**src/rtl/mem_if_pkg.sv**
```systemverilog
// Shared types and constants for the memory initiator: FSM state encoding,
// command/size codes and the request legality check.
package mem_if_pkg;

    typedef enum logic [1:0] {
        ST_IDLE  = 2'd0,
        ST_CMD   = 2'd1,
        ST_RDATA = 2'd2,
        ST_RESP  = 2'd3
    } state_e;

    localparam logic CMD_READ  = 1'b0;
    localparam logic CMD_WRITE = 1'b1;

    localparam logic [1:0] SIZE_BYTE = 2'd0;
    localparam logic [1:0] SIZE_HALF = 2'd1;
    localparam logic [1:0] SIZE_WORD = 2'd2;

    // Size 3 and any access not aligned to its own width never reach the bus.
    function automatic logic req_illegal(input logic [1:0] size, input logic [1:0] addr_lo);
        logic bad;
        case (size)
            SIZE_BYTE: bad = 1'b0;
            SIZE_HALF: bad = addr_lo[0];
            SIZE_WORD: bad = (addr_lo != 2'b00);
            default:   bad = 1'b1;
        endcase
        return bad;
    endfunction

endpackage

```
**src/rtl/mem_initiator_if.sv**
```systemverilog
// Core request/response channel plus the bus command, read and write channels.
// master = the initiator, slave = the core/bus environment around it.
interface mem_initiator_if #(
    parameter int ADDR_BITS = 32
);
    logic                 req_valid;
    logic                 req_ready;
    logic                 req_cmd;
    logic [1:0]           req_size;
    logic                 req_signed;
    logic [ADDR_BITS-1:0] req_addr;
    logic [31:0]          req_wdata;

    logic                 resp_valid;
    logic [31:0]          resp_data;
    logic                 resp_err;

    logic [ADDR_BITS-1:0] mem_addr;
    logic                 mem_cmd;
    logic [1:0]           mem_size;
    logic                 mem_valid;
    logic                 mem_ready;

    logic                 mem_r_ready;
    logic                 mem_r_valid;
    logic [31:0]          mem_r_data;
    logic                 mem_r_resp;

    logic                 mem_w_valid;
    logic                 mem_w_ready;
    logic [3:0]           mem_w_strb;
    logic [31:0]          mem_w_data;
    logic                 mem_w_resp;

    modport master (
        input  req_valid, req_cmd, req_size, req_signed, req_addr, req_wdata,
        input  mem_ready, mem_r_valid, mem_r_data, mem_r_resp, mem_w_ready, mem_w_resp,
        output req_ready, resp_valid, resp_data, resp_err,
        output mem_addr, mem_cmd, mem_size, mem_valid, mem_r_ready,
        output mem_w_valid, mem_w_strb, mem_w_data
    );

    modport slave (
        output req_valid, req_cmd, req_size, req_signed, req_addr, req_wdata,
        output mem_ready, mem_r_valid, mem_r_data, mem_r_resp, mem_w_ready, mem_w_resp,
        input  req_ready, resp_valid, resp_data, resp_err,
        input  mem_addr, mem_cmd, mem_size, mem_valid, mem_r_ready,
        input  mem_w_valid, mem_w_strb, mem_w_data
    );

endinterface

```
**src/rtl/mem_lane_align.sv**
```systemverilog
// Byte-lane steering: store strobes and lane replication, and load lane
// extraction with zero/sign extension.
module mem_lane_align
    import mem_if_pkg::*;
(
    input  logic [1:0]  size,
    input  logic        sign_ext,
    input  logic [1:0]  addr_lo,
    input  logic [31:0] st_data,
    input  logic [31:0] ld_raw,
    output logic [3:0]  strb,
    output logic [31:0] st_lanes,
    output logic [31:0] ld_data
);

    logic [7:0]  ld_byte;
    logic [15:0] ld_half;

    always_comb begin
        strb     = 4'b0000;
        st_lanes = '0;
        ld_data  = '0;
        ld_byte  = ld_raw[{addr_lo, 3'b000} +: 8];
        ld_half  = addr_lo[1] ? ld_raw[31:16] : ld_raw[15:0];
        case (size)
            SIZE_BYTE: begin
                strb     = 4'b0001 << addr_lo;
                st_lanes = {4{st_data[7:0]}};
                ld_data  = {{24{sign_ext & ld_byte[7]}}, ld_byte};
            end
            SIZE_HALF: begin
                strb     = addr_lo[1] ? 4'b1100 : 4'b0011;
                st_lanes = {2{st_data[15:0]}};
                ld_data  = {{16{sign_ext & ld_half[15]}}, ld_half};
            end
            SIZE_WORD: begin
                strb     = 4'b1111;
                st_lanes = st_data;
                ld_data  = ld_raw;
            end
            default: ;
        endcase
    end

endmodule

```
**src/rtl/mem_initiator.sv**
```systemverilog
// Single-outstanding load/store initiator bridging a core request port onto a
// split command/read/write bus, with alignment checking and a wait timeout.
//
// state    | meaning
// ST_IDLE  | ready for a core request
// ST_CMD   | command (and write data) presented on the bus
// ST_RDATA | waiting for read data
// ST_RESP  | one-cycle response pulse to the core
module mem_initiator
    import mem_if_pkg::*;
#(
    parameter int p_ADDR_BITS = 32,
    parameter int p_DATA_BITS = 32,
    parameter int p_TIMEOUT   = 255
) (
    input  logic            clk,
    input  logic            rst,
    mem_initiator_if.master bus
);

    localparam int TMR_BITS = (p_TIMEOUT < 2) ? 1 : $clog2(p_TIMEOUT + 1);
    localparam logic [TMR_BITS-1:0] TMR_LOAD = TMR_BITS'(p_TIMEOUT);

    state_e                 state_q, state_d;
    logic [p_ADDR_BITS-1:0] addr_q, addr_d;
    logic                   cmd_q, cmd_d;
    logic [1:0]             size_q, size_d;
    logic                   signed_q, signed_d;
    logic [31:0]            wdata_q, wdata_d;
    logic [p_DATA_BITS-1:0] data_q, data_d;
    logic                   err_q, err_d;
    logic [TMR_BITS-1:0]    tmr_q, tmr_d;

    logic [3:0]  lane_strb;
    logic [31:0] lane_wdata;
    logic [31:0] lane_rdata;
    logic        timeout_hit;

    mem_lane_align u_align (
        .size     (size_q),
        .sign_ext (signed_q),
        .addr_lo  (addr_q[1:0]),
        .st_data  (wdata_q),
        .ld_raw   (bus.mem_r_data),
        .strb     (lane_strb),
        .st_lanes (lane_wdata),
        .ld_data  (lane_rdata)
    );

    // Down-counter loaded on CMD entry; terminal count 1 marks the last allowed wait cycle.
    assign timeout_hit = (p_TIMEOUT != 0) && (tmr_q == TMR_BITS'(1));

    always_comb begin
        state_d  = state_q;
        addr_d   = addr_q;
        cmd_d    = cmd_q;
        size_d   = size_q;
        signed_d = signed_q;
        wdata_d  = wdata_q;
        data_d   = data_q;
        err_d    = err_q;
        tmr_d    = tmr_q;

        bus.req_ready   = 1'b0;
        bus.resp_valid  = 1'b0;
        bus.resp_data   = '0;
        bus.resp_err    = 1'b0;
        bus.mem_valid   = 1'b0;
        bus.mem_addr    = '0;
        bus.mem_cmd     = 1'b0;
        bus.mem_size    = '0;
        bus.mem_w_valid = 1'b0;
        bus.mem_w_strb  = '0;
        bus.mem_w_data  = '0;
        bus.mem_r_ready = 1'b0;

        // Reset forces every output low; the register block handles the state.
        if (!rst) begin
            if ((state_q == ST_CMD || state_q == ST_RDATA) && tmr_q != '0)
                tmr_d = tmr_q - 1'b1;

            case (state_q)
                ST_IDLE: begin
                    bus.req_ready = 1'b1;
                    if (bus.req_valid) begin
                        addr_d   = bus.req_addr;
                        cmd_d    = bus.req_cmd;
                        size_d   = bus.req_size;
                        signed_d = bus.req_signed;
                        wdata_d  = bus.req_wdata;
                        data_d   = '0;
                        if (req_illegal(bus.req_size, bus.req_addr[1:0])) begin
                            err_d   = 1'b1;
                            state_d = ST_RESP;
                        end else begin
                            err_d   = 1'b0;
                            tmr_d   = TMR_LOAD;
                            state_d = ST_CMD;
                        end
                    end
                end
                ST_CMD: begin
                    bus.mem_valid = 1'b1;
                    bus.mem_addr  = {addr_q[p_ADDR_BITS-1:2], 2'b00};
                    bus.mem_cmd   = cmd_q;
                    bus.mem_size  = size_q;
                    if (cmd_q == CMD_WRITE) begin
                        bus.mem_w_valid = 1'b1;
                        bus.mem_w_strb  = lane_strb;
                        bus.mem_w_data  = lane_wdata;
                    end
                    if (cmd_q == CMD_WRITE && bus.mem_ready && bus.mem_w_ready) begin
                        err_d   = bus.mem_w_resp;
                        data_d  = '0;
                        state_d = ST_RESP;
                    end else if (timeout_hit) begin
                        err_d   = 1'b1;
                        data_d  = '0;
                        state_d = ST_RESP;
                    end else if (cmd_q == CMD_READ && bus.mem_ready) begin
                        state_d = ST_RDATA;
                    end
                end
                ST_RDATA: begin
                    bus.mem_r_ready = 1'b1;
                    if (bus.mem_r_valid) begin
                        err_d   = bus.mem_r_resp;
                        data_d  = bus.mem_r_resp ? '0 : lane_rdata;
                        state_d = ST_RESP;
                    end else if (timeout_hit) begin
                        err_d   = 1'b1;
                        data_d  = '0;
                        state_d = ST_RESP;
                    end
                end
                ST_RESP: begin
                    bus.resp_valid = 1'b1;
                    bus.resp_data  = data_q;
                    bus.resp_err   = err_q;
                    state_d        = ST_IDLE;
                end
                default: state_d = ST_IDLE;
            endcase
        end
    end

    always_ff @(posedge clk) begin
        if (rst) begin
            state_q  <= ST_IDLE;
            addr_q   <= '0;
            cmd_q    <= 1'b0;
            size_q   <= '0;
            signed_q <= 1'b0;
            wdata_q  <= '0;
            data_q   <= '0;
            err_q    <= 1'b0;
            tmr_q    <= '0;
        end else begin
            state_q  <= state_d;
            addr_q   <= addr_d;
            cmd_q    <= cmd_d;
            size_q   <= size_d;
            signed_q <= signed_d;
            wdata_q  <= wdata_d;
            data_q   <= data_d;
            err_q    <= err_d;
            tmr_q    <= tmr_d;
        end
    end

endmodule

```
**src/flat_wrapper.sv**
```systemverilog
// flat-port wrapper written by rule: the top's interface ports become plain ports
module mem_initiator_flat import mem_if_pkg::*;
#(
    parameter int p_ADDR_BITS = 32,
    parameter int p_DATA_BITS = 32,
    parameter int p_TIMEOUT   = 255
)
  (clk, rst, bus_req_valid, bus_req_cmd, bus_req_size, bus_req_signed, bus_req_addr, bus_req_wdata, bus_mem_ready, bus_mem_r_valid, bus_mem_r_data, bus_mem_r_resp, bus_mem_w_ready, bus_mem_w_resp, bus_req_ready, bus_resp_valid, bus_resp_data, bus_resp_err, bus_mem_addr, bus_mem_cmd, bus_mem_size, bus_mem_valid, bus_mem_r_ready, bus_mem_w_valid, bus_mem_w_strb, bus_mem_w_data);
  mem_initiator_if #(.ADDR_BITS(32)) bus_i ();
  input  logic clk;
  input  logic rst;
  input wire logic [$bits(bus_i.req_valid)-1:0] bus_req_valid;
  input wire logic [$bits(bus_i.req_cmd)-1:0] bus_req_cmd;
  input wire logic [$bits(bus_i.req_size)-1:0] bus_req_size;
  input wire logic [$bits(bus_i.req_signed)-1:0] bus_req_signed;
  input wire logic [$bits(bus_i.req_addr)-1:0] bus_req_addr;
  input wire logic [$bits(bus_i.req_wdata)-1:0] bus_req_wdata;
  input wire logic [$bits(bus_i.mem_ready)-1:0] bus_mem_ready;
  input wire logic [$bits(bus_i.mem_r_valid)-1:0] bus_mem_r_valid;
  input wire logic [$bits(bus_i.mem_r_data)-1:0] bus_mem_r_data;
  input wire logic [$bits(bus_i.mem_r_resp)-1:0] bus_mem_r_resp;
  input wire logic [$bits(bus_i.mem_w_ready)-1:0] bus_mem_w_ready;
  input wire logic [$bits(bus_i.mem_w_resp)-1:0] bus_mem_w_resp;
  output wire logic [$bits(bus_i.req_ready)-1:0] bus_req_ready;
  output wire logic [$bits(bus_i.resp_valid)-1:0] bus_resp_valid;
  output wire logic [$bits(bus_i.resp_data)-1:0] bus_resp_data;
  output wire logic [$bits(bus_i.resp_err)-1:0] bus_resp_err;
  output wire logic [$bits(bus_i.mem_addr)-1:0] bus_mem_addr;
  output wire logic [$bits(bus_i.mem_cmd)-1:0] bus_mem_cmd;
  output wire logic [$bits(bus_i.mem_size)-1:0] bus_mem_size;
  output wire logic [$bits(bus_i.mem_valid)-1:0] bus_mem_valid;
  output wire logic [$bits(bus_i.mem_r_ready)-1:0] bus_mem_r_ready;
  output wire logic [$bits(bus_i.mem_w_valid)-1:0] bus_mem_w_valid;
  output wire logic [$bits(bus_i.mem_w_strb)-1:0] bus_mem_w_strb;
  output wire logic [$bits(bus_i.mem_w_data)-1:0] bus_mem_w_data;
  assign bus_i.req_valid = bus_req_valid;
  assign bus_i.req_cmd = bus_req_cmd;
  assign bus_i.req_size = bus_req_size;
  assign bus_i.req_signed = bus_req_signed;
  assign bus_i.req_addr = bus_req_addr;
  assign bus_i.req_wdata = bus_req_wdata;
  assign bus_i.mem_ready = bus_mem_ready;
  assign bus_i.mem_r_valid = bus_mem_r_valid;
  assign bus_i.mem_r_data = bus_mem_r_data;
  assign bus_i.mem_r_resp = bus_mem_r_resp;
  assign bus_i.mem_w_ready = bus_mem_w_ready;
  assign bus_i.mem_w_resp = bus_mem_w_resp;
  assign bus_req_ready = bus_i.req_ready;
  assign bus_resp_valid = bus_i.resp_valid;
  assign bus_resp_data = bus_i.resp_data;
  assign bus_resp_err = bus_i.resp_err;
  assign bus_mem_addr = bus_i.mem_addr;
  assign bus_mem_cmd = bus_i.mem_cmd;
  assign bus_mem_size = bus_i.mem_size;
  assign bus_mem_valid = bus_i.mem_valid;
  assign bus_mem_r_ready = bus_i.mem_r_ready;
  assign bus_mem_w_valid = bus_i.mem_w_valid;
  assign bus_mem_w_strb = bus_i.mem_w_strb;
  assign bus_mem_w_data = bus_i.mem_w_data;
  mem_initiator #(.p_ADDR_BITS(p_ADDR_BITS), .p_DATA_BITS(p_DATA_BITS), .p_TIMEOUT(p_TIMEOUT)) u_core (.clk(clk), .rst(rst), .bus(bus_i));
endmodule
```
**config.mk**
```make
export PLATFORM = ihp-sg13g2
export DESIGN_NAME = mem_initiator_flat
export DESIGN_NICKNAME = d
export VERILOG_FILES = /design/src/rtl/mem_if_pkg.sv /design/src/rtl/mem_initiator_if.sv /design/src/rtl/mem_lane_align.sv /design/src/rtl/mem_initiator.sv /design/src/flat_wrapper.sv
export SDC_FILE = /design/constraint.sdc
export NUM_CORES = 1
export LEC_CHECK = 0
export BUFFER_PORTS_ARGS = -buffer_cell sg13g2_buf_4
export CAP_MARGIN = 20
export CORE_UTILIZATION = 47
export CTS_BUF_LIST = sg13g2_buf_4 sg13g2_buf_8 sg13g2_buf_16
export DETAILED_ROUTE_END_ITERATION = 8
export PLACE_DENSITY = 0.74
export SKIP_LAST_GASP = 1
export SLEW_MARGIN = 5
export SYNTH_ARGS = -nofsm -noshare
export SYNTH_HDL_FRONTEND = slang
export SYNTH_SLANG_ARGS = --single-unit
```
**constraint.sdc**
```tcl
create_clock -name clk -period 3 [get_ports clk]
set_input_delay 0.15 -clock clk [delete_from_list [all_inputs] [get_ports clk]]
set_output_delay 0.15 -clock clk [all_outputs]
set_load 0.005 [all_outputs]
```
==> results.toml, run 1 <==
[place]
dpl_cell_area_mm2 = 0.0154
io_buffers = 214
dp.cells = 1129
dp_hpwl_um = 23300
gp_congestion = 0.564

[cells_and_area]
nNetsFinal = 1261
register_area_mm2 = 0.00544
n_fill_cell = 1250
syn2layout_area_growth_pct = 40.9
multiInputGateArea_mm2 = 0.00536
design_area_mm2 = 0.0163
final_layout_size_suffix_gt1_frac = 0.209
finalNonFillerCells = 1152
n_antenna_cell = 0
postLayoutCoreUtil = 0.672

[sta]
period_needed_ns = 1.79
whs_ns = 0.0176
drv_slew = 0
setup_violations = 0
rsz0062_at_grt = "false"
slew_headroom = 0.851
post-route-period-util = 0.596
hold_viol = 0
skew_ns = 0.00435
fanout_violations = 1
tns_ns = 0
max_freq_ghz = 0.559
worst_pin_slew_ns = 0.374

[logic_synthesis]
synth_area_mm2 = 0.0115
synth_area_leaders = "dfrbpq_1 (47%), nand2_1 (13%), a21oi_1 (9.8%), and2_1 (7.1%), mux2_1 (2.7%)"
synthFlopType = "dfrbpq_1"
synth_cell_types = 37
yosys.cell_count.top_type = "nand2_1"
synth_top_area_share = 0.471
synth_largest_area_cell = "dfrbpq_1"
synth_warnings = 1
synth_seq_cells = 111
avgSynthCellArea_um2 = 14.6
yosys-top-cells-count = "nand2_1 (202), a21oi_1 (124), dfrbpq_1 (111), and2_1 (90), buf_1 (39)"
ys_seq_area_frac = 0.471
syn-instance-count = 792

[worst_setup_path]
end_kind = "register"
cpMaxStageDelayCell = "o21ai_1"
cp_max_fo = 8
slowest_delay_ns = 0.31
arrival_ns = 1.96
worstPathCellList = "buf_1, nor2b_1, a22oi_1, o21ai_1, buf_2, buf_2, buf_1, nand2_1, a21oi_1"
worstSetupPathType = "reg2reg"
cp.required_ns = 3.17
setup.worst_path.start_class = "register"

[job]
drv_cap = 0

[global_route]
overflow = 0
grtUsageTotal = 0.102
grt_pass1_vias = 6464
antenna_found_initial = 0
grt_max_degree = 17
grt_pass1_wl_um = 42800

[status]
violations = "fanout limit"
status = "complete, but fails checks"

[clock_tree]
postCtsHoldBufs = 0
htree_levels = 4
cts_tree = "done"
cts_buffers = 17
cts_sinks = 111
cts_buffer_depth = 2
postCtsSetupBuffers = 0
insertion_delay_ns = 0.30
path_clk_slew_ns = 0.03
ctsRootBufferMaster = "buf_8"
ctsResizeCount = 0

[floorplan]
tap_cells = 0
core_area_mm2 = 0.0242
die_height_um = 192
die-area_mm2 = 0.0367
start_util = 0.477
io_pins = 217
row_count = 41
die_x_um = 192

[detailed_routing]
drt-initial-drc-count = 297
wl_per_cell_um = 24.2
final_antenna_net_count = 0
wl_metal4_um = 719
wl_metal2_um = 14700
first_pass_iters = 5
routed_wirelength_um = 27900
route.metal3.wl_um = 12500
viasPerCell = 5.34
dr_total_vias = 6152
drc = 0

[pwr]
p_leak_uw = 0.603
power.density_mw_per_mm2 = 273
ir_drop_uv = 7650

[hold_path]
hp-class = "in2reg"
==> cells in the final DEF (no fill, tap or decap), types with 10 or more instances in the layout <==
cell type,Yosys,final
buf_4,6,214
nand2_1,202,202
a21oi_1,124,124
dfrbpq_1,111,111
tiehi,1,111
and2_1,90,90
buf_1,39,83
o21ai_1,28,28
a22oi_1,27,27
nor2_1,23,23
nor3_1,19,19
mux2_1,17,17
buf_16,0,16
inv_1,14,15
nand3b_1,10,10
==> registers in the layout, summed over array words and instances, names as in the netlist <==
signal and flops:
u_core.cmd_q 1, u_core.signed_q 1, u_core.size_q 2, u_core.addr_q 32, u_core.state_q 2, u_core.tmr_q 8, u_core.wdata_q 32, u_core.err_q 1
u_core.data_q 32
==> cell type report <==
class / instances / share of cell area
Tie cell: 113 / 0.0505
Clock inverter: 1 / 0.000335
Inverter: 14 / 0.00469
Timing Repair Buffer: 304 / 0.234
Sequential cell: 111 / 0.335
Clock buffer: 17 / 0.0461
Multi-Input combinational cell: 592 / 0.330
==> per-stage QoR <==
step	power (uW)	setup WS, ns
final	4440	1.21
after global routing	4630	1.04
after CTS	4460	1.19
after detailed placement	3250	1.21
after global placement	3220	1.36
after floorplan	2970	1.97
==> logic make-up (layout without fill, tap and decap cells) <==
kind of cell | count (synthesis) | in the layout | synth area share
xor+xnor | 5 | 5 | 0.00629
simple gates | 387 | 387 | 0.279
flops | 111 | 111 | 0.471
compound gates | 182 | 182 | 0.149
other cells | 2 | 113 | 0.00126
buf+inv | 87 | 336 | 0.0632
mux | 18 | 18 | 0.0300
==> power by group <==
| part | total [uW] | internal [uW] | switching, uW |
|---|---|---|---|
| combinational | 876 | 379 | 497 |
| sequential | 2360 | 2260 | 101 |
| clock | 1210 | 799 | 408 |
| total | 4440 | 3440 | 1010 |
==> final timing paths <==
| check | startpoint | end | slack (ns) | cells past startpoint |
|---|---|---|---|---|
| min reg2reg | u_core.data_q[19] | u_core.data_q[19] | 0.29 | 2 |
| min | bus_req_cmd | u_core.cmd_q | 0.02 | 3 |
| max reg2reg | u_core.state_q[1] | u_core.data_q[27] | 1.21 | 9 |
| max | u_core.state_q[1] | u_core.data_q[27] | 1.21 | 9 |
==> critical path, delay by kind of cell, from the launching register on <==
family                 cells  cell delay [ns]
AND/OR/NAND/NOR            2             0.25
buffers and inverters      4             0.70
flip-flops                 1             0.21
AO/OA/AOI/OAI              3             0.50
==> per-layer routing <==
layer / up-vias / share of wire / GRT usage
Metal1: 3315 / - / -
Metal2: 2722 / 0.53 / 0.251
Metal3: 115 / 0.45 / 0.165
Metal4: 0 / 0.026 / 0.000729
Metal5: - / 0 / 0
Note: power is estimated with default switching activity, not from simulation.
==> run 2, diff against run 1 <==
Settings changed: ABC_AREA from default to 1.
Clock period 3 ns to 1.85 ns, I/O delays scaled along.
==> results.toml, run 2 <==
[status]
status = "complete, but fails checks"
violations = "fanout limit"

[cells_and_area]
most-common-layout-cells = "buf_4 (214), dfrbpq_1 (111), tiehi (111), a21oi_1 (101), nand2_1 (93)"
n_antenna_cell = 0
final_layout_size_suffix_gt1_frac = 0.280
final_common_cell = "buf_4"
syn2layout_area_growth_pct = 47.1
reg_top3 = "u_core.addr_q: 32 flops, u_core.data_q: 32 flops, u_core.wdata_q: 32 flops"
postLayoutCoreUtil = 0.702
finalNonFillerCells = 1210
nNetsFinal = 1319

[pwr]
seqPwrFrac = 0.502
p_comb_frac = 0.261
p_leak_uw = 0.578
p_clk_frac = 0.238
power.density_mw_per_mm2 = 485
p_int_uw = 6030
p_sw_uw = 2200
ir_drop_uv = 20900
switching_share = 0.268

[hold_path]
worstHoldEndpoint = "u_core.addr_q[21]"
holdPathStages = 3
hp-class = "in2reg"
worstHoldStart = "bus_req_addr[21]"

[sta]
drv_slew = 0
max_freq_ghz = 0.579
slew_headroom = 0.833
skew_ns = 0.00710
hold_viol = 0
rsz0062_at_grt = "false"
fanout_violations = 1
tns_ns = 0
post-route-period-util = 0.933
worst_pin_slew_ns = 0.419
setup_ws_ns = 0.123
period_needed_ns = 1.73
setup_violations = 0

[floorplan]
io_pins = 217
tap_cells = 0
core_area_mm2 = 0.0242
start_util = 0.477
row_count = 41
die_height_um = 192
die-area_mm2 = 0.0368
die_x_um = 192

[detailed_routing]
routed_wirelength_um = 29400
viasPerCell = 5.23
drt-initial-drc-count = 329
wl_metal4_um = 860
drc = 0
first_pass_iters = 4
final_antenna_net_count = 0
wl_metal2_um = 15100
route.metal3.wl_um = 13500
dr_total_vias = 6329
wl_per_cell_um = 24.3

[clock_tree]
cts_sinks = 111
cts_buffer_depth = 2
htree_levels = 4
ctsRootBufferMaster = "buf_8"
path_clk_slew_ns = 0.03
cts_tree = "done"
cts_buffers = 17
insertion_delay_ns = 0.30

[worst_setup_path]
rr_endpoint = "u_core.data_q[6]"
setup.worst_path.start_class = "register"
arrival_ns = 1.63
ff2ff_path_depth = 8
crit-reg2reg-launch = "u_core.state_q[1]"
cp.required_ns = 1.76
reg2reg_setup_slack_ns = 0.50
worstSetupPathType = "reg2out"
cp_max_fo = 8
end_kind = "primary output"

[logic_synthesis]
synth_area_leaders = "dfrbpq_1 (47%), a21oi_1 (7.9%), nand2_1 (5.8%), o21ai_1 (5.8%), nand2_2 (4.6%)"
synth_seq_cells = 111
yosys.cell_count.top_type = "dfrbpq_1"
synth_warnings = 1
synthFlopType = "dfrbpq_1"
avgSynthCellArea_um2 = 14.5
synth_largest_area_cell = "dfrbpq_1"
syn-instance-count = 797
yosys-top-cells-count = "dfrbpq_1 (111), a21oi_1 (101), nand2_1 (93), inv_1 (86), o21ai_1 (74)"
synth_top_area_share = 0.471
synth_area_mm2 = 0.0115
synth_cell_types = 32
ys_seq_area_frac = 0.471

[global_route]
grt_max_degree = 17
antenna_found_initial = 0
grtUsageTotal = 0.109
overflow = 0
grt_pass1_wl_um = 45200
grt_pass1_vias = 6714

[place]
preCtsSetupSlack_ns = 0.453
dp.cells = 1148
dp_hpwl_um = 23800
io_buffers = 214
gp_congestion = 0.603

[job]
drv_cap = 0
[run 2: cell types whose count changed after synthesis, sizes merged, moves of 13 or more]
cell,delta
nor2b,+27
and2,-89
o21ai,+46
nor2,+42
mux2,-17
inv,+82
nand3,+13
buf,-17
nand2,-61
[run 2: power by group through the flow]
stage               clock network, uW  registers, uW  logic [uW]
floorplan                           0           4100        1510
global placement                    0           4150        2040
detailed placement                  0           4160        2060
CTS                              2000           4130        2130
global route                     2080           4160        2400
finish                           1960           4130        2150
[run 2: repair_timing]
item / 4_1_cts / 5_1_grt
endpoints found under the setup margin: 0 / 1
gates resized for setup: 0 / 1
hold buffers: 44 / 0
setup buffers: 0 / 0
hold endpoints to repair: 44 / 0
[run 2: cells by family after synthesis]
| group | count (synthesis) | synth area share |
|---|---|---|
| AND/OR/NAND/NOR | 279 | 0.207 |
| AO/OA/AOI/OAI | 249 | 0.218 |
| buffers and inverters | 152 | 0.0975 |
| flip-flops | 111 | 0.471 |
| XOR/XNOR | 4 | 0.00503 |
| other | 2 | 0.00126 |
[run 2: area by class of cell]
| class | instances | area [um2] |
|---|---|---|
| timing repair buffer | 340 | 4430 |
| fill | 1198 | 7200 |
| sequential | 111 | 5440 |
| clock inverter | 1 | 5.44 |
| tie | 113 | 820 |
| multi-input combinational | 532 | 4960 |
| inverter | 96 | 566 |
| clock buffer | 17 | 749 |
[run 2: worst max-delay path by stage]
stage	startpoint	endpoint	slack, ns	depth (start not counted)
5_1_grt	u_core.state_q[1]	bus_mem_w_data[3]	0.004	10
4_1_cts	u_core.state_q[0]	bus_mem_w_data[3]	0.12	9
3_5_place_dp	u_core.state_q[0]	bus_mem_w_data[3]	0.45	9
6_report	u_core.state_q[0]	bus_mem_w_data[3]	0.12	9
3_3_place_gp	u_core.state_q[0]	bus_mem_w_data[4]	0.53	9
2_1_floorplan	u_core.addr_q[1]	u_core.data_q[27]	0.82	12
[run 2: worst max-delay path, stage by stage (launching register included)]
cell,delay (ns)
dfrbpq_1,0.26
nand2_2,0.11
nor2_2,0.10
inv_2,0.11
nor2_2,0.14
inv_2,0.06
buf_1,0.15
buf_2,0.15
nor3_1,0.12
buf_4,0.13
[run 2: per-stage QoR]
step | area, um2 | power [uW] | hold WS [ns]
6_report | 17000 | 8240 | 0.00403
5_1_grt | 17000 | 8650 | 0.00527
4_1_cts | 17000 | 8260 | 0.00214
3_5_place_dp | 15500 | 6220 | 0.282
3_3_place_gp | 15500 | 6190 | 0.277
2_1_floorplan | 12300 | 5610 | 0.213
[run 2: routing by layer]
metal	GRT usage	vias up	share of wire
Metal1	-	3401	-
Metal2	0.265	2803	0.51
Metal3	0.177	123	0.46
Metal4	0.00352	2	0.029
Metal5	0	-	0.00017
==> run 3, diff against run 2 <==
Settings changed: PLACE_DENSITY 0.74 to 0.77.
Clock period 1.85 ns to 1.5 ns, I/O delays scaled along.
==> results.toml, run 3 (synthesis gave the netlist of run 2 again) <==
[status]
status = "complete, but fails checks"
violations = "fanout limit"

[sta]
setup_violations = 0
drv_slew = 0
max_freq_ghz = 0.703
worst_pin_slew_ns = 0.294
rsz0062_at_grt = "true"
fanout_violations = 1
whs_ns = 0.0151
skew_ns = 0.00841
hold_viol = 0
period_needed_ns = 1.42
slew_headroom = 0.883
post-route-period-util = 0.948

[worst_setup_path]
ff2ff_path_depth = 9
worstPathCellList = "inv_2, nand2_2, nor2_2, inv_4, nor2_2, inv_2, buf_2, buf_2, nor3_2, buf_4"
end_kind = "primary output"
cpMaxStageDelayCell = "dfrbpq_2"
cp-startpoint = "u_core.state_q[1]"
cp.required_ns = 1.42
reg2reg_setup_slack_ns = 0.18
slowest_delay_ns = 0.21
critPathTopFamily = "buffers and inverters"
arrival_ns = 1.35
path_buf_inv = 6
rr_endpoint = "u_core.data_q[3]"
crit_end = "bus_mem_w_data[0]"
path_depth = 10
worstSetupPathType = "reg2out"
crit-reg2reg-launch = "u_core.state_q[1]"
setup.worst_path.start_class = "register"
cp_max_fo = 6

[clock_tree]
cts_buffers = 17
cts_sinks = 111
cts_buffer_depth = 2
htree_levels = 4
path_clk_slew_ns = 0.03
ctsRootBufferMaster = "buf_8"
cts_tree = "done"
insertion_delay_ns = 0.30

[detailed_routing]
drc = 0
dr_total_vias = 6610
wl_per_cell_um = 25.2
viasPerCell = 5.37
drt-initial-drc-count = 444
final_antenna_net_count = 0
routed_wirelength_um = 31100
first_pass_iters = 4

[global_route]
overflow = 0
antenna_found_initial = 0
metal3_usage = 0.183
grt_max_degree = 17
grt_pass1_vias = 6896
use_metal4 = 0.00389
grt_busiest_layer = "Metal2"
grtUsagemetal2 = 0.278
grt_pass1_wl_um = 47000
grtUsageTotal = 0.114

[floorplan]
io_pins = 217
die_x_um = 192
core_area_mm2 = 0.0242
die-area_mm2 = 0.0368
tap_cells = 0
die_height_um = 192
row_count = 41
start_util = 0.477

[pwr]
p_clk_frac = 0.235
p_comb_frac = 0.272
seqPwrFrac = 0.493
p_int_uw = 7550
ir_drop_uv = 17200
switching_share = 0.271
p_leak_uw = 0.575
p_sw_uw = 2810
power.density_mw_per_mm2 = 595

[hold_path]
hp-class = "in2reg"

[cells_and_area]
n_antenna_cell = 0
reg_top3 = "u_core.addr_q: 32 flops, u_core.data_q: 32 flops, u_core.wdata_q: 32 flops"
most-common-layout-cells = "buf_4 (217), tiehi (111), dfrbpq_1 (109), a21oi_1 (97), nand2_1 (93)"
final_common_cell = "buf_4"
nNetsFinal = 1341
postLayoutCoreUtil = 0.720
syn2layout_area_growth_pct = 50.9
final_layout_size_suffix_gt1_frac = 0.296

[place]
gp_congestion = 0.612
io_buffers = 214
dp_hpwl_um = 24100

[job]
drv_cap = 0
==> run 3: cell count changes in the layout (fill, tap and decap cells not counted), moves of 3 or more <==
cell           delta
dlygate4sd3_1    +15
buf_4             +3
buf_1            -10
buf_8             +4
a21oi_1           -4
a21oi_2           +4
buf_2            +10
==> run 3: per-stage QoR <==
| stage | instance area, um2 | cells | total power, uW | worst slack (ns) | setup TNS [ns] |
|---|---|---|---|---|---|
| 2_1_floorplan | 12300 | 908 | 6920 | 0.473 | 0 |
| 3_3_place_gp | 15600 | 1149 | 7660 | 0.271 | 0 |
| 3_5_place_dp | 15600 | 1149 | 7720 | 0.214 | 0 |
| 4_1_cts | 17300 | 1228 | 10300 | -0.0327 | -0.0383 |
| 5_1_grt | 17400 | 1232 | 10800 | -0.0296 | -0.0452 |
| 6_report | 17400 | 1232 | 10400 | 0.0780 | 0 |
==> run 3: power by group through the flow <==
stage	registers (uW)	clock network, uW	logic (uW)
floorplan	5060	0	1870
global placement	5120	0	2550
detailed placement	5140	0	2580
CTS	5100	2470	2700
global route	5150	2580	3100
finish	5110	2430	2820
==> run 3: area by class of cell <==
class	count	area [um2]
clock buffers	17	749
tie cells	113	820
flip-flops and latches	111	5440
clock inverters	1	5.44
inverters	96	570
repair buffers	362	4830
fillers	1084	6760
multi-input cells	532	5000
==> run 3: repair_timing <==
item	4_1_cts	5_1_grt
pin swaps	2	2
gates resized for setup	5	19
cloned	0	0
setup buffers	2	4
endpoints found under the setup margin	21	68
endpoints found under the hold margin	62	0
hold buffers	59	0
==> run 3: metal layers <==
metal   vias up  routed length (um)
Metal4        0                1100
Metal5        -                   0
Metal1     3435                   -
Metal2     3003               15700
Metal3      172               14300
==> run 3: how the worst min path moves through the flow <==
stage / start / to / slack (ns) / depth (start not counted)
2_1_floorplan: rst / bus_mem_valid / 0.18 / 1
3_3_place_gp: rst / u_core.tmr_q[0] / 0.24 / 2
3_5_place_dp: rst / u_core.tmr_q[0] / 0.24 / 2
4_1_cts: bus_req_wdata[16] / u_core.wdata_q[16] / 0.002 / 3
5_1_grt: bus_req_wdata[8] / u_core.wdata_q[8] / 0.006 / 3
6_report: bus_req_wdata[30] / u_core.wdata_q[30] / 0.02 / 3
==> run 3: worst min-delay path, stage by stage <==
cell and delay [ns]:
buf_4 0.06, o21ai_1 0.11, a21oi_1 0.04
